## src/rtl/ace_pkg.sv

```systemverilog
// Shared types and ACE encodings for the cache-side ACE master port.
package ace_pkg;

  typedef enum logic [2:0] {
    StIdle,
    StArSend,
    StRRecv,
    StAwSend,
    StWSend,
    StBWait,
    StDone
  } state_e;

  typedef enum logic [1:0] {
    TxnRead,
    TxnWrite,
    TxnInval
  } txn_e;

  localparam logic [3:0] ARSNOOP_READSHARED  = 4'b0001;
  localparam logic [3:0] ARSNOOP_CLEANUNIQUE = 4'b1011;
  localparam logic [2:0] AWSNOOP_WRITEBACK   = 3'b011;
  localparam logic [1:0] RESP_OKAY           = 2'b00;

  // AxLEN encoding of a burst of the given number of beats.
  function automatic logic [7:0] burst_len(input int unsigned beats);
    return 8'(beats - 1);
  endfunction

endpackage

```

## src/rtl/ace_line_buffer.sv

```systemverilog
// One cache line of storage: bulk load for evictions, per-beat write for fills,
// and a word read mux for W beats. All accesses share one beat index.
module ace_line_buffer #(
  parameter int unsigned DATA_WIDTH = 32,
  parameter int unsigned LINE_WORDS = 4
) (
  input  logic                             i_clk,
  input  logic                             i_rst,
  input  logic                             i_load,
  input  logic [LINE_WORDS*DATA_WIDTH-1:0] i_load_line,
  input  logic                             i_wr_en,
  input  logic [$clog2(LINE_WORDS)-1:0]    i_idx,
  input  logic [DATA_WIDTH-1:0]            i_wr_word,
  output logic [DATA_WIDTH-1:0]            o_rd_word,
  output logic [LINE_WORDS*DATA_WIDTH-1:0] o_line
);

  logic [DATA_WIDTH-1:0] r_mem [LINE_WORDS];

  // Line storage: a whole-line load takes precedence over a single-beat write.
  always_ff @(posedge i_clk or posedge i_rst) begin
    if (i_rst) begin
      for (int i = 0; i < int'(LINE_WORDS); i++) r_mem[i] <= '0;
    end else if (i_load) begin
      for (int i = 0; i < int'(LINE_WORDS); i++) begin
        r_mem[i] <= i_load_line[i*DATA_WIDTH +: DATA_WIDTH];
      end
    end else if (i_wr_en) begin
      r_mem[i_idx] <= i_wr_word;
    end
  end

  assign o_rd_word = r_mem[i_idx];

  for (genvar g = 0; g < int'(LINE_WORDS); g++) begin : g_line
    assign o_line[g*DATA_WIDTH +: DATA_WIDTH] = r_mem[g];
  end

endmodule

```

## src/rtl/ace_master_port.sv

```systemverilog
// Turns cache-controller request pulses into ReadShared / WriteBack /
// CleanUnique ACE transactions and pulses ace_ready on completion.
module ace_master_port
  import ace_pkg::*;
#(
  parameter int unsigned ADDR_WIDTH = 32,
  parameter int unsigned DATA_WIDTH = 32,
  parameter int unsigned LINE_WORDS = 4
) (
  input  logic                             clk,
  input  logic                             reset,
  input  logic                             read_req,
  input  logic                             write_req,
  input  logic                             invalid_req,
  input  logic [ADDR_WIDTH-1:0]            req_addr,
  input  logic [LINE_WORDS*DATA_WIDTH-1:0] wb_line_data,
  output logic                             ace_ready,
  output logic                             ace_busy,
  output logic [LINE_WORDS*DATA_WIDTH-1:0] fill_line_data,
  output logic                             fill_shared,
  output logic                             resp_err,
  output logic [ADDR_WIDTH-1:0]            araddr,
  output logic                             arvalid,
  input  logic                             arready,
  output logic [3:0]                       arsnoop,
  output logic [7:0]                       arlen,
  input  logic [DATA_WIDTH-1:0]            rdata,
  input  logic [3:0]                       rresp,
  input  logic                             rlast,
  input  logic                             rvalid,
  output logic                             rready,
  output logic [ADDR_WIDTH-1:0]            awaddr,
  output logic                             awvalid,
  input  logic                             awready,
  output logic [2:0]                       awsnoop,
  output logic [7:0]                       awlen,
  output logic [DATA_WIDTH-1:0]            wdata,
  output logic                             wlast,
  output logic                             wvalid,
  input  logic                             wready,
  input  logic [1:0]                       bresp,
  input  logic                             bvalid,
  output logic                             bready,
  output logic                             rack,
  output logic                             wack
);

  localparam int unsigned CntW = $clog2(LINE_WORDS);
  localparam int unsigned OffW = $clog2(LINE_WORDS * DATA_WIDTH / 8);
  localparam logic [CntW-1:0] LastCnt = CntW'(LINE_WORDS - 1);
  localparam logic [7:0] BurstLen = burst_len(LINE_WORDS);

  state_e                r_state;
  txn_e                  r_txn;
  logic [CntW-1:0]       r_cnt;
  logic [ADDR_WIDTH-1:0] r_araddr, r_awaddr;
  logic [3:0]            r_arsnoop;
  logic [2:0]            r_awsnoop;
  logic [7:0]            r_arlen, r_awlen;
  logic                  r_arvalid, r_rready, r_awvalid, r_wvalid, r_bready;
  logic                  r_ace_ready, r_rack, r_wack, r_busy, r_resp_err, r_fill_shared;

  logic                  w_accept;
  logic [ADDR_WIDTH-1:0] w_line_addr;
  logic                  w_buf_load, w_buf_wr;
  logic [DATA_WIDTH-1:0] w_rd_word;
  logic                  w_unused;

  assign w_accept    = (r_state == StIdle) && (read_req || write_req || invalid_req);
  assign w_line_addr = {req_addr[ADDR_WIDTH-1:OffW], {OffW{1'b0}}};
  // Evicted line enters the buffer only when the write actually wins arbitration.
  assign w_buf_load  = w_accept && write_req && !invalid_req;
  // CleanUnique data is discarded so the last fill stays intact.
  assign w_buf_wr    = r_rready && rvalid && (r_txn == TxnRead);
  assign w_unused    = ^{rresp[2], req_addr[OffW-1:0]};

  ace_line_buffer #(
    .DATA_WIDTH(DATA_WIDTH),
    .LINE_WORDS(LINE_WORDS)
  ) u_line_buffer (
    .i_clk      (clk),
    .i_rst      (reset),
    .i_load     (w_buf_load),
    .i_load_line(wb_line_data),
    .i_wr_en    (w_buf_wr),
    .i_idx      (r_cnt),
    .i_wr_word  (rdata),
    .o_rd_word  (w_rd_word),
    .o_line     (fill_line_data)
  );

  // Transaction sequencer with registered channel controls and completion pulses.
  always_ff @(posedge clk or posedge reset) begin
    if (reset) begin
      r_state       <= StIdle;
      r_txn         <= TxnRead;
      r_cnt         <= '0;
      r_araddr      <= '0;
      r_awaddr      <= '0;
      r_arsnoop     <= '0;
      r_awsnoop     <= '0;
      r_arlen       <= '0;
      r_awlen       <= '0;
      r_arvalid     <= 1'b0;
      r_rready      <= 1'b0;
      r_awvalid     <= 1'b0;
      r_wvalid      <= 1'b0;
      r_bready      <= 1'b0;
      r_ace_ready   <= 1'b0;
      r_rack        <= 1'b0;
      r_wack        <= 1'b0;
      r_busy        <= 1'b0;
      r_resp_err    <= 1'b0;
      r_fill_shared <= 1'b0;
    end else begin
      r_ace_ready <= 1'b0;
      r_rack      <= 1'b0;
      r_wack      <= 1'b0;
      unique case (r_state)
        StIdle: begin
          if (w_accept) begin
            r_busy     <= 1'b1;
            r_resp_err <= 1'b0;
            r_cnt      <= '0;
            if (invalid_req) begin
              r_txn     <= TxnInval;
              r_araddr  <= w_line_addr;
              r_arsnoop <= ARSNOOP_CLEANUNIQUE;
              r_arlen   <= 8'd0;
              r_arvalid <= 1'b1;
              r_state   <= StArSend;
            end else if (write_req) begin
              r_txn     <= TxnWrite;
              r_awaddr  <= w_line_addr;
              r_awsnoop <= AWSNOOP_WRITEBACK;
              r_awlen   <= BurstLen;
              r_awvalid <= 1'b1;
              r_state   <= StAwSend;
            end else begin
              r_txn     <= TxnRead;
              r_araddr  <= w_line_addr;
              r_arsnoop <= ARSNOOP_READSHARED;
              r_arlen   <= BurstLen;
              r_arvalid <= 1'b1;
              r_state   <= StArSend;
            end
          end
        end
        StArSend: begin
          if (arready) begin
            r_arvalid <= 1'b0;
            r_rready  <= 1'b1;
            r_state   <= StRRecv;
          end
        end
        StRRecv: begin
          if (rvalid) begin
            if (rresp[1:0] != RESP_OKAY) r_resp_err <= 1'b1;
            if (rlast) begin
              r_rready    <= 1'b0;
              r_ace_ready <= 1'b1;
              r_rack      <= 1'b1;
              r_state     <= StDone;
              if (r_txn == TxnRead) begin
                r_fill_shared <= rresp[3];
                // Short burst still completes, but the line is incomplete.
                if (r_cnt != LastCnt) r_resp_err <= 1'b1;
              end
            end else if ((r_txn == TxnRead) && (r_cnt != LastCnt)) begin
              r_cnt <= r_cnt + CntW'(1);
            end
          end
        end
        StAwSend: begin
          if (awready) begin
            r_awvalid <= 1'b0;
            r_wvalid  <= 1'b1;
            r_state   <= StWSend;
          end
        end
        StWSend: begin
          if (wready) begin
            if (r_cnt == LastCnt) begin
              r_wvalid <= 1'b0;
              r_bready <= 1'b1;
              r_state  <= StBWait;
            end else begin
              r_cnt <= r_cnt + CntW'(1);
            end
          end
        end
        StBWait: begin
          if (bvalid) begin
            if (bresp != RESP_OKAY) r_resp_err <= 1'b1;
            r_bready    <= 1'b0;
            r_ace_ready <= 1'b1;
            r_wack      <= 1'b1;
            r_state     <= StDone;
          end
        end
        StDone: begin
          r_cnt   <= '0;
          r_busy  <= 1'b0;
          r_state <= StIdle;
        end
        default: r_state <= StIdle;
      endcase
    end
  end

  assign ace_ready   = r_ace_ready;
  assign ace_busy    = r_busy;
  assign fill_shared = r_fill_shared;
  assign resp_err    = r_resp_err;
  assign araddr      = r_araddr;
  assign arvalid     = r_arvalid;
  assign arsnoop     = r_arsnoop;
  assign arlen       = r_arlen;
  assign rready      = r_rready;
  assign awaddr      = r_awaddr;
  assign awvalid     = r_awvalid;
  assign awsnoop     = r_awsnoop;
  assign awlen       = r_awlen;
  // Gate the mux so W payload reads as zero whenever no beat is offered.
  assign wdata       = r_wvalid ? w_rd_word : '0;
  assign wlast       = r_wvalid && (r_cnt == LastCnt);
  assign wvalid      = r_wvalid;
  assign bready      = r_bready;
  assign rack        = r_rack;
  assign wack        = r_wack;

endmodule

```

## config.mk

```make
export PLATFORM = ihp-sg13g2
export DESIGN_NAME = ace_master_port
export DESIGN_NICKNAME = d
export VERILOG_FILES = /design/src/rtl/ace_pkg.sv /design/src/rtl/ace_line_buffer.sv /design/src/rtl/ace_master_port.sv
export SDC_FILE = /design/constraint.sdc
export NUM_CORES = 1
export LEC_CHECK = 0
export ABC_CLOCK_PERIOD_IN_PS = 3410
export BUFFER_PORTS_ARGS = -buffer_cell sg13g2_buf_1
export CORE_UTILIZATION = 35
export CTS_BUF_LIST = sg13g2_buf_4 sg13g2_buf_8
export DETAILED_ROUTE_END_ITERATION = 8
export PLACE_DENSITY = 0.67
export REMOVE_ABC_BUFFERS = 1
export SYNTH_ARGS = -nofsm -noshare
export SYNTH_HDL_FRONTEND = slang
export SYNTH_HIERARCHICAL = 1
export SYNTH_SLANG_ARGS = --single-unit
```

## constraint.sdc

```tcl
create_clock -name clk -period 3.41 [get_ports clk]
set_clock_uncertainty 0.1 [all_clocks]
set_input_delay 0.682 -clock clk [delete_from_list [all_inputs] [get_ports clk]]
set_output_delay 0.682 -clock clk [all_outputs]
set_load 0.01 [all_outputs]
```

-- Word-level counts from Yosys, hierarchy flattened
Index checks and enable logic that the tools add are counted.
- register bits: 219
- input port bits: 209
- word-level logic and storage cells: 163
- add/subtract/negate cells: 1
- magnitude comparators: 2
- eq/ne operators: 24
- mux-type cells: 74
- bitwise gates (word level): 2
- reduce and logical (&&, ||, !) cells: 37
- operators by type and width (kind ; number):
    $mux W128 ; 2
    $mux W32 ; 6
    $bwmux W128 ; 1
    $bmux W32 S2 ; 1
    $demux W32 S2 ; 1
    $mux W1 ; 32
    $ne A2 B2 Y1 const B ; 15
    $mux W3 ; 8
    $reduce_and A4 Y1 ; 6
    $mux W2 ; 9
    $pmux W3 S6 ; 1
    $reduce_bool A2 Y1 ; 9
    $mux W8 ; 2
    $pmux W1 S2 ; 7
    $reduce_and A5 Y1 ; 2
    $eq A3 B3 Y1 const B ; 3
    $logic_and A1 B1 Y1 ; 8
    $mux W4 ; 2
    $pmux W2 S4 ; 1
    $reduce_and A8 Y1 ; 1
    $reduce_and A7 Y1 ; 1
    $eq A3 B2 Y1 const B ; 2
    $reduce_and A2 Y1 ; 2
    $reduce_bool A4 Y1 ; 1
    other kinds (16) ; 17

-- Depth between registers and ports, before layout
Gate-level depths: netlist of the first run.
- depth after elaboration: 8
- gate-level depth with buffers: 9

-- Modules after synthesis
Netlist of the first run, hierarchy kept.
- by module, submodules not included (module ; times used ; cells each ; area each (um^2) ; sequential area each (um^2)):
    ace_line_buffer ; 1 ; 685 ; 12818.1 ; 6270.6
    ace_master_port ; 1 ; 301 ; 6388.5 ; 3821.1

-- Worst setup path before layout of the first run
OpenSTA, ideal clock, no wires.
- path type: input -> register
- start: input write_req
- end: register u_line_buffer.r_mem, in the netlist u_line_buffer/o_line[64]
- setup time: 122 ps
- arrival: 1542 ps
- path slack: 1646 ps
- cell stages on the path: 7
- path buffers: 3
- cell sequence: nor2b_1 nand2_2 inv_1 buf_4 buf_8 buf_1 mux2_1
- word-level cells in the longest chain between the ends: 6
- elaborated cells between the ends (all ways): 7
- classes of those cells: 1 x mux; 6 x reduce/logical
- RTL lines (what ; RTL line ; source):
    start, declared ; ace_master_port.sv:13 ; input logic write_req,
    $logic_or A1 B1 Y1 (2 in a row) ; ace_master_port.sv:69 ; assign w_accept = (r_state == StIdle) && (read_req || write_req || invalid_req);
    $logic_and A1 B1 Y1 ; ace_master_port.sv:69 ;
    $logic_and A1 B1 Y1 (*) (2 in a row) ; ace_master_port.sv:72 ; assign w_buf_load = w_accept && write_req && !invalid_req;
    via w_buf_load ; ace_master_port.sv:65 ; logic w_buf_load, w_buf_wr;
    $mux W128 / $reduce_bool A2 Y1 (equally long branches) ; -- ;
    end signal, assigned by index ; ace_line_buffer.sv:26 ; r_mem[i] <= i_load_line[i*DATA_WIDTH +: DATA_WIDTH];
    end signal, assigned by index ; ace_line_buffer.sv:29 ; r_mem[i_idx] <= i_wr_word;
    end, declared ; ace_line_buffer.sv:18 ; logic [DATA_WIDTH-1:0] r_mem [LINE_WORDS];
Mark *: on every way through the listed nets, which the timed path passes. The rest lies on a longest branch.
A chain may end at the register's enable or synchronous reset.

-- Worst setup path in the final report of the first run
- start: register r_cnt[1]
- end: output wdata[13]
- word-level cells in the longest chain between the ends: 5
- RTL lines (what ; RTL line ; source):
    start, declared ; ace_master_port.sv:55 ; logic [CntW-1:0] r_cnt;
    start signal, assigned ; ace_master_port.sv:170 ; r_cnt <= r_cnt + CntW'(1);
    start signal, assigned ; ace_master_port.sv:188 ; r_cnt <= r_cnt + CntW'(1);
    $not A2 Y3 (not written as such) ; ace_line_buffer.sv:33 ; assign o_rd_word = r_mem[i_idx];
    $bmux W32 S2 ; ace_line_buffer.sv:33 ;
    $mux W32 (not written as such) (2 in a row) ; ace_line_buffer.sv:33 ;
    via w_rd_word[13] ; ace_master_port.sv:66 ; logic [DATA_WIDTH-1:0] w_rd_word;
    $mux W32 ; ace_master_port.sv:225 ; assign wdata = r_wvalid ? w_rd_word : '0;
    end, declared ; ace_master_port.sv:37 ; output logic [DATA_WIDTH-1:0] wdata,
The timed path passes the listed nets, and every way through them passes these cells. The select of a mux whose other input is x is not followed.

==> results of run 1 <==
[synthesized netlist by cell type (all sizes together), types with 3 or more instances]
master and instances:
nor3 3, or3 4, mux2 122, nor2 15, and2 33, or2 3, buf 109, nand2 42
a21oi 109, o21ai 42, dfrbpq 206, nand3b 3, a22oi 65, nand3 3, nor2b 40, inv 105
a221oi 33, nand2b 7, mux4 32, and3 4
[worst paths after layout]
path | endpoint | slack, ps | cells after the start
setup / recovery | wdata[13] | 990 | 5
hold / removal | r_txn[1]$_DFFE_PP0P_ | 190 | 2
setup reg to reg | u_line_buffer/o_line[78]$_DFFE_PP0P_ | 1280 | 6
hold reg to reg | r_txn[1]$_DFFE_PP0P_ | 190 | 2
max in group asynchronous | u_line_buffer/o_line[113]$_DFFE_PP0P_ | 1680 | 5
min in group asynchronous | awlen[0]$_DFFE_PP0P_ | 690 | 2
[critical path, delay by kind of cell, from the launching register on]
family                 cells  cell delay [ps]
buffers and inverters      3              660
flip-flops                 1              280
multiplexers               1              330
AND/OR/NAND/NOR            1               90
[routing by layer]
metal / track usage / share of wire
Metal2: 0.220 / 0.47
Metal3: 0.180 / 0.51
Metal4: 0.00190 / 0.019
Metal5: 0 / 0
[final cells by class]
type,count,area share
Sequential cell,206,0.433
Multi-Input combinational cell,565,0.319
Timing Repair Buffer,585,0.183
Clock buffer,33,0.0334
Inverter,105,0.0245
Tie cell,22,0.00685
Clock inverter,1,0.000311
[through the flow]
stage | power [W] | TNS [ps] | hold WS, ps | util
after floorplan | 0.00771 | -99040 | 166 | -
after global placement | 0.00896 | 0 | 179 | 0.418
after detailed placement | 0.00905 | 0 | 184 | 0.418
after CTS | 0.0104 | 0 | 197 | 0.432
after global routing | 0.0109 | 0 | 222 | 0.432
final | 0.0104 | 0 | 189 | 0.432
[power by group through the flow]
stage / Clock, W / Sequential (W) / Combinational, W
floorplan: 0 / 0.00573 / 0.00198
global placement: 0 / 0.00547 / 0.00349
detailed placement: 0 / 0.00551 / 0.00354
CTS: 0.00135 / 0.00549 / 0.00355
global route: 0.00144 / 0.00559 / 0.00386
finish: 0.00133 / 0.00549 / 0.00353
[sequential cells by signal (all words and copies together) (netlist names), 2 cells and up]
name	count
r_txn	2
arsnoop	2
r_cnt	2
araddr	28
u_line_buffer/o_line	128
r_state	3
awaddr	28
[cell families after synthesis]
family,count (synthesis)
AOI/OAI and AO/OA,251
buffers and inverters,214
DFF,206
and+or+nand+nor,160
muxes,154
other,1
==> flow_summary.toml, run 1 <==
[timing]
fin_crit_sh = 0.708
maxSlewHeadroom = 0.715
setup_viol_count_final = 0
fin_ws_ps = 995
drv_slew = 0
rsz0062_at_grt = "false"
drv_fanout = 0
hold_violations = 0
period_minus_slack_ps = 2420
worst_slew_pin_slew_ps = 714
fmax_mhz = 414

[yosys]
synth_compound_area_frac = 0.134
synthFlopType = "dfrbpq_1"
synth_top_area_share = 0.525
yosys.cell_types.count = 34
yosysTopAreaCell = "dfrbpq_1"
yosys-top-cells-area = "dfrbpq_1, mux2_1, mux4_1"
ys_ff_latch = 206
synth_comb_area_leader = "multiplexers"
synth_warnings = 4
synth-xor-area-share = 0
synth_mux_area_frac = 0.179
ys_seq_area_frac = 0.525
syn_inst = 986
synth_area_mm2 = 0.0192
syn_area_per_cell_um2 = 19.5
synth-simple-area-share = 0.0738

[run]
cap_violations = 0

[detailed_routing]
first_pass_iters = 4
drcViolationCount = 0
routed_wl_um = 56800
via_count = 9294
ant_nets = 0
metal4_length_um = 1100
wl_per_cell_um = 37.4
metal3_length_um = 28900
vias_per_cell = 6.13
metal2Wirelength_um = 26800
drt_iter0_markers = 512

[placement]
pre_cts_ws_ps = 768
post_dp_cell_area_mm2 = 0.0225
dp_hpwl_um = 46900
place_congestion = 0.641
placedCellCount = 1483
port_buffers = 440

[clocking]
cts_root_buf = "buf_8"
cts_resized = 0
tritoncts = "built"
path_clk_slew_ps = 30
cts_buffers = 31
cts.sinks = 206
ctsHoldBuffers = 0
post-cts-setup-buffers = 0
clk_latency_ps = 280
clk_path_buf_depth = 3
cts_max_level = 2

[worst_hold_path]
hold_start = "r_txn[1]$_DFFE_PP0P_"
hold_path.class = "flop to flop"

[worst_setup_path]
r2r_start = "r_txn[0]$_DFFE_PP0P_"
crit_start = "r_cnt[1]$_DFFE_PP0P_"
worst-path-max-fanout = 8
cpPeakStageDelay_ps = 370
critical_path.endpoint_type = "primary output"
cp-start-kind = "flop"
slowest_stage = "buf_1"
cp.arrival_ps = 1630
crit_required_ps = 2630
critPathMostFrequentCell = "buf_1"
crit_chain = "buf_2, buf_1, mux4_1, and2_1, buf_1"
crit_type = "flop to primary output"

[power_and_ir_drop]
power_frac_comb = 0.341
p_int_w = 0.00731
p_per_area_mw_per_mm2 = 444
clkPwrFrac = 0.129
vdd_ir_drop_max_uv = 6690
power_switching_w = 0.00304
p_sw_frac = 0.294
p_leak_nw = 2030
p_seq_frac = 0.530

[floorplan]
die_w_um = 269
ios = 468
tap_cells = 0
rows = 61
core-area_mm2 = 0.0539
start_util = 0.356
die_height_um = 269
dieArea_mm2 = 0.0725

[finish]
area_growth_pct = 21.3
drive_above_1_share = 0.0303
fin_nets = 1725
final_cells = 1517
design_area_mm2 = 0.0233
mostFrequentLayoutCells = "buf_1, dfrbpq_1, mux2_1"
fillers = 3277
multi_input_area_mm2 = 0.00743
seqCellArea_mm2 = 0.0101
layout_commonest_cell = "buf_1"
diodes = 0

[global_routing]
grt_max_degree = 9
antenna_found_initial = 0
overflow = 0
grt_pass1_vias = 10100
grt.total_usage = 0.0997
grt_first_pass_wirelength_um = 82300

[run_status]
status = "complete, no violations"
No activity file was read; power rests on OpenSTA's default activity.
==> run 2: changes to the inputs <==
--- a/config.mk
+++ b/config.mk
@@ -5,12 +5,12 @@
 export SDC_FILE = /design/constraint.sdc
 export NUM_CORES = 1
 export LEC_CHECK = 0
-export ABC_CLOCK_PERIOD_IN_PS = 3410
+export ABC_CLOCK_PERIOD_IN_PS = 2200
 export BUFFER_PORTS_ARGS = -buffer_cell sg13g2_buf_1
 export CORE_UTILIZATION = 35
 export CTS_BUF_LIST = sg13g2_buf_4 sg13g2_buf_8
 export DETAILED_ROUTE_END_ITERATION = 8
-export PLACE_DENSITY = 0.67
+export PLACE_DENSITY = 0.7
 export REMOVE_ABC_BUFFERS = 1
 export SYNTH_ARGS = -nofsm -noshare
 export SYNTH_HDL_FRONTEND = slang
==> constraint.sdc (replaced) <==
create_clock -name clk -period 2.2 [get_ports clk]
set_clock_uncertainty 0.1 [all_clocks]
set_input_delay 0.44 -clock clk [delete_from_list [all_inputs] [get_ports clk]]
set_output_delay 0.44 -clock clk [all_outputs]
set_load 0.01 [all_outputs]
==> run 2 against run 1 <==
Compared with the run above: sequential share of layout area fell by 0.47 points; global-route usage hardly changed; register-to-register slack worse by 770 ps; final cell count increased by 1.3%; largest cell class unchanged; highest routed layer unchanged.
==> flow_summary.toml, run 2 (synthesized netlist as in run 1, its figures left out) <==
[placement]
pre_cts_ws_ps = 330
port_buffers = 440
place_congestion = 0.637
dp_hpwl_um = 47300
post_dp_cell_area_mm2 = 0.0228

[global_routing]
globalRoutemetal4Util = 0.00130
overflow = 0
grt.total_usage = 0.0992
grt_busiest_layer = "Metal2"
grtUsagemetal3 = 0.179
grt_pass1_vias = 10100
grt_first_pass_wirelength_um = 82100
grt_max_degree = 9
antenna_found_initial = 0
grt_util_metal2 = 0.219

[finish]
area_growth_pct = 22.7
multi_input_area_mm2 = 0.00743
fin_util = 0.437
mostFrequentLayoutCells = "buf_1, dfrbpq_1, mux2_1"
drive_above_1_share = 0.0462
seqCellArea_mm2 = 0.0101
fillers = 3265
layout_commonest_cell = "buf_1"
fin_nets = 1744
diodes = 0
largest_reg_flops = 128
design_area_mm2 = 0.0236

[detailed_routing]
wl_per_cell_um = 36.9
drcViolationCount = 0
first_pass_iters = 5
vias_per_cell = 6.14
drt_iter0_markers = 501
via_count = 9435
routed_wl_um = 56700
ant_nets = 0

[clocking]
cts.sinks = 206
cts_root_buf = "buf_8"
cts_resized = 0
cts_buffers = 31
clk_path_buf_depth = 3
path_clk_slew_ps = 40
clk_latency_ps = 270
ctsHoldBuffers = 0
cts_max_level = 2
post-cts-setup-buffers = 0
tritoncts = "built"

[floorplan]
ios = 468
start_util = 0.356
tap_cells = 0
core-area_mm2 = 0.0539
die_height_um = 269
rows = 61
die_w_um = 269
dieArea_mm2 = 0.0725

[timing]
drv_slew = 0
maxSlewHeadroom = 0.871
fin_crit_sh = 0.876
setup_viol_count_final = 0
worst_slew_pin_slew_ps = 323
fin_ws_ps = 272
hold_violations = 0
fmax_mhz = 519
period_minus_slack_ps = 1930
drv_fanout = 0
rsz0062_at_grt = "false"

[power_and_ir_drop]
p_per_area_mw_per_mm2 = 684
p_leak_nw = 2020
power_switching_w = 0.00473
p_int_w = 0.0114
p_sw_frac = 0.294
clkPwrFrac = 0.128
p_seq_frac = 0.529
vdd_ir_drop_max_uv = 9860
power_frac_comb = 0.343

[worst_setup_path]
cp-start-kind = "flop"
reg2reg_to = "u_line_buffer/o_line[41]$_DFFE_PP0P_"
critical_path.endpoint_type = "primary output"
crit_start = "r_cnt[1]$_DFFE_PP0P_"
r2r_start = "r_txn[0]$_DFFE_PP0P_"
reg2regPathDepth = 7
worst-path-max-fanout = 8
rrSetupSlack_ps = 510
crit_type = "flop to primary output"
cp.arrival_ps = 1390
cp-endpoint = "wdata[31]"
crit_required_ps = 1660

[worst_hold_path]
hold_path.class = "flop to flop"
hold_start = "awvalid$_DFFE_PP0P_"

[run]
cap_violations = 0

[run_status]
status = "complete, no violations"
## run 2: cell types whose count changed in the layout (fill, tap and decap cells not counted)
cell | before | now
buf_2 | 5 | 25
buf_1 | 579 | 572
buf_8 | 33 | 37
buf_4 | 1 | 3
inv_1 | 105 | 107
inv_2 | 1 | 0
## run 2: power groups by stage
stage / clock, W / sequential, W / combinational, W
6_report: 0.00206 / 0.00854 / 0.00553
5_1_grt: 0.00222 / 0.00869 / 0.00601
4_1_cts: 0.00208 / 0.00853 / 0.00554
3_5_place_dp: 0 / 0.00857 / 0.00553
3_3_place_gp: 0 / 0.00851 / 0.00542
2_1_floorplan: 0 / 0.00888 / 0.00307
## run 2: final cells by class
type	instances	area share
Tie cell	22	0.00678
Timing Repair Buffer	604	0.192
Inverter	105	0.0243
Clock inverter	2	0.000462
Multi-Input combinational cell	565	0.315
Sequential cell	206	0.428
Clock buffer	33	0.0330
## run 2: worst max-delay path, stage by stage (launching register included)
cell      delay [ps]
dfrbpq_1         280
buf_2            240
buf_1            240
mux4_1           180
and2_1            80
buf_1            100
## run 2: how the worst min path moves through the flow
stage                     cells past startpoint                   end  slack (ps)
after floorplan                               2  r_txn[1]$_DFFE_PP0P_         170
final                                         2   awvalid$_DFFE_PP0P_         190
after global placement                        2  r_txn[1]$_DFFE_PP0P_         180
after global routing                          2  r_txn[1]$_DFFE_PP0P_         200
after detailed placement                      2  r_txn[1]$_DFFE_PP0P_         180
after CTS                                     2  r_txn[1]$_DFFE_PP0P_         200
## run 2: layer usage
layer	up-vias	share of wire	wire length [um]
Metal4	0	0.028	1590
Metal1	4735	-	-
Metal2	4473	0.46	26200
Metal5	-	0	0
Metal3	227	0.51	28900
## run 2: through the flow
| stage | setup TNS, ps | std cells | hold WS, ps | total power (W) |
|---|---|---|---|---|
| detailed placement | 0 | 1502 | 182 | 0.0141 |
| global route | 0 | 1537 | 199 | 0.0169 |
| floorplan | -332720 | 898 | 166 | 0.0119 |
| CTS | 0 | 1537 | 195 | 0.0162 |
| finish | 0 | 1537 | 194 | 0.0161 |
| global placement | 0 | 1502 | 179 | 0.0139 |
==> run 3: changes to the inputs <==
--- a/config.mk
+++ b/config.mk
@@ -7,6 +7,7 @@
 export LEC_CHECK = 0
 export ABC_CLOCK_PERIOD_IN_PS = 2200
 export BUFFER_PORTS_ARGS = -buffer_cell sg13g2_buf_1
+export CORE_MARGIN = 25
 export CORE_UTILIZATION = 35
 export CTS_BUF_LIST = sg13g2_buf_4 sg13g2_buf_8
 export DETAILED_ROUTE_END_ITERATION = 8
==> run 3 against run 2 <==
Compared with the run above: first-iteration DRC count increased by 23%; maximum frequency increased by 1.6%; global-route usage decreased by 0.54 points; sequential power about the same; final cell count increased by 0.20%; worst hold slack got worse by 7.3 ps; total power increased by 0.53%; setup slack improved by 30 ps; critical path depth unchanged; critical path type unchanged.
==> flow_summary.toml, run 3 (synthesized netlist as in run 1, its figures left out) <==
[placement]
port_buffers = 440
pre_cts_ws_ps = 274
place_congestion = 0.646
dp_hpwl_um = 50800
placedCellCount = 1506

[power_and_ir_drop]
p_per_area_mw_per_mm2 = 687
p_leak_nw = 2020
vdd_ir_drop_max_uv = 7240

[detailed_routing]
ant_nets = 0
metal3_length_um = 31100
metal4_length_um = 1330
via_count = 9513
wl_per_cell_um = 39.0
first_pass_iters = 4
vias_per_cell = 6.18
drcViolationCount = 0
metal2Wirelength_um = 27600
drt_iter0_markers = 614
routed_wl_um = 60100

[finish]
largest_reg_flops = 128
diodes = 0
mostFrequentLayoutCells = "buf_1, dfrbpq_1, mux2_1"
layout_commonest_cell = "buf_1"
area_growth_pct = 22.8
drive_above_1_share = 0.0435
fillers = 3247
final_cells = 1540
fin_nets = 1748

[global_routing]
antenna_found_initial = 0
grt_max_degree = 9
grt_first_pass_wirelength_um = 84700
overflow = 0
grt_pass1_vias = 10200
grt.total_usage = 0.0938

[timing]
drv_slew = 0
maxSlewHeadroom = 0.868
hold_violations = 0
rsz0062_at_grt = "false"
setup_viol_count_final = 0
fin_ws_ps = 301
worst_slew_pin_slew_ps = 331
fin_crit_sh = 0.863
fmax_mhz = 527
drv_fanout = 0
fin_setup_tns_ps = 0
holdWs_ps = 187
period_minus_slack_ps = 1900

[worst_setup_path]
crit_type = "flop to primary output"
r2r_start = "r_txn[0]$_DFFE_PP0P_"
worst-path-max-fanout = 7
reg2reg_to = "u_line_buffer/o_line[70]$_DFFE_PP0P_"
cp.arrival_ps = 1360
cp-start-kind = "flop"
critical_path.endpoint_type = "primary output"
crit_required_ps = 1660
rrSetupSlack_ps = 440
reg2regPathDepth = 7

[floorplan]
rows = 61
ios = 468
dieArea_mm2 = 0.0808
die_height_um = 284
core-area_mm2 = 0.0539
tap_cells = 0
die_w_um = 284
start_util = 0.356

[clocking]
clk_path_buf_depth = 3
tritoncts = "built"
cts.sinks = 206
cts_buffers = 31
cts_resized = 0
post-cts-setup-buffers = 0
cts_root_buf = "buf_8"
cts_max_level = 2
ctsHoldBuffers = 0
path_clk_slew_ps = 30
clk_latency_ps = 280

[worst_hold_path]
hold_depth = 2
hold_path.class = "flop to flop"
whs_endpoint = "r_txn[1]$_DFFE_PP0P_"
hold_start = "r_txn[1]$_DFFE_PP0P_"

[run]
cap_violations = 0

[run_status]
status = "complete, no violations"
-- run 3: how the worst max path moves through the flow --
| stage | startpoint | endpoint | slack, ps | cells after the start |
|---|---|---|---|---|
| after floorplan | r_cnt[1]$_DFFE_PP0P_ | u_line_buffer/o_line[64]$_DFFE_PP0P_ | -1770 | 3 |
| after CTS | r_cnt[0]$_DFFE_PP0P_ | wdata[25] | 240 | 5 |
| final | r_cnt[1]$_DFFE_PP0P_ | wdata[26] | 300 | 5 |
| after detailed placement | rvalid | u_line_buffer/o_line[70]$_DFFE_PP0P_ | 270 | 7 |
| after global placement | rvalid | u_line_buffer/o_line[91]$_DFFE_PP0P_ | 310 | 7 |
| after global routing | r_cnt[0]$_DFFE_PP0P_ | wdata[25] | 190 | 5 |
-- run 3: layer usage --
metal / up-vias / GRT usage / part of all wire
Metal5: - / 0 / 0.0010
Metal4: 5 / 0.00132 / 0.022
Metal3: 211 / 0.173 / 0.52
Metal2: 4561 / 0.203 / 0.46
Metal1: 4736 / - / -
-- run 3: area by class of cell --
class | count | area (um^2) | share of cell area
clock buffer | 33 | 778 | 0.0330
sequential | 206 | 10100 | 0.428
clock inverter | 1 | 7.26 | 0.000308
multi-input combinational | 565 | 7430 | 0.315
inverter | 105 | 572 | 0.0242
tie | 22 | 160 | 0.00677
timing repair buffer | 608 | 4540 | 0.193
-- run 3: through the flow --
stage,cell area [um^2],utilization,total power [W]
after floorplan,18300,-,0.0119
after global placement,22800,0.423,0.0140
after detailed placement,22800,0.423,0.0142
after CTS,23600,0.438,0.0162
after global routing,23600,0.438,0.0170
final,23600,0.438,0.0162
-- run 3: worst max-delay path: stages (launching register included) --
cell	delay, ps
dfrbpq_1	250
buf_1	240
buf_1	240
mux4_1	180
and2_1	80
buf_1	100
-- run 3: power breakdown --
group / switching, W / internal [W] / total [W]
combinational: 0.00292 / 0.00271 / 0.00563
sequential: 0.000940 / 0.00758 / 0.00852
clock: 0.000954 / 0.00111 / 0.00206
total: 0.00481 / 0.0114 / 0.0162
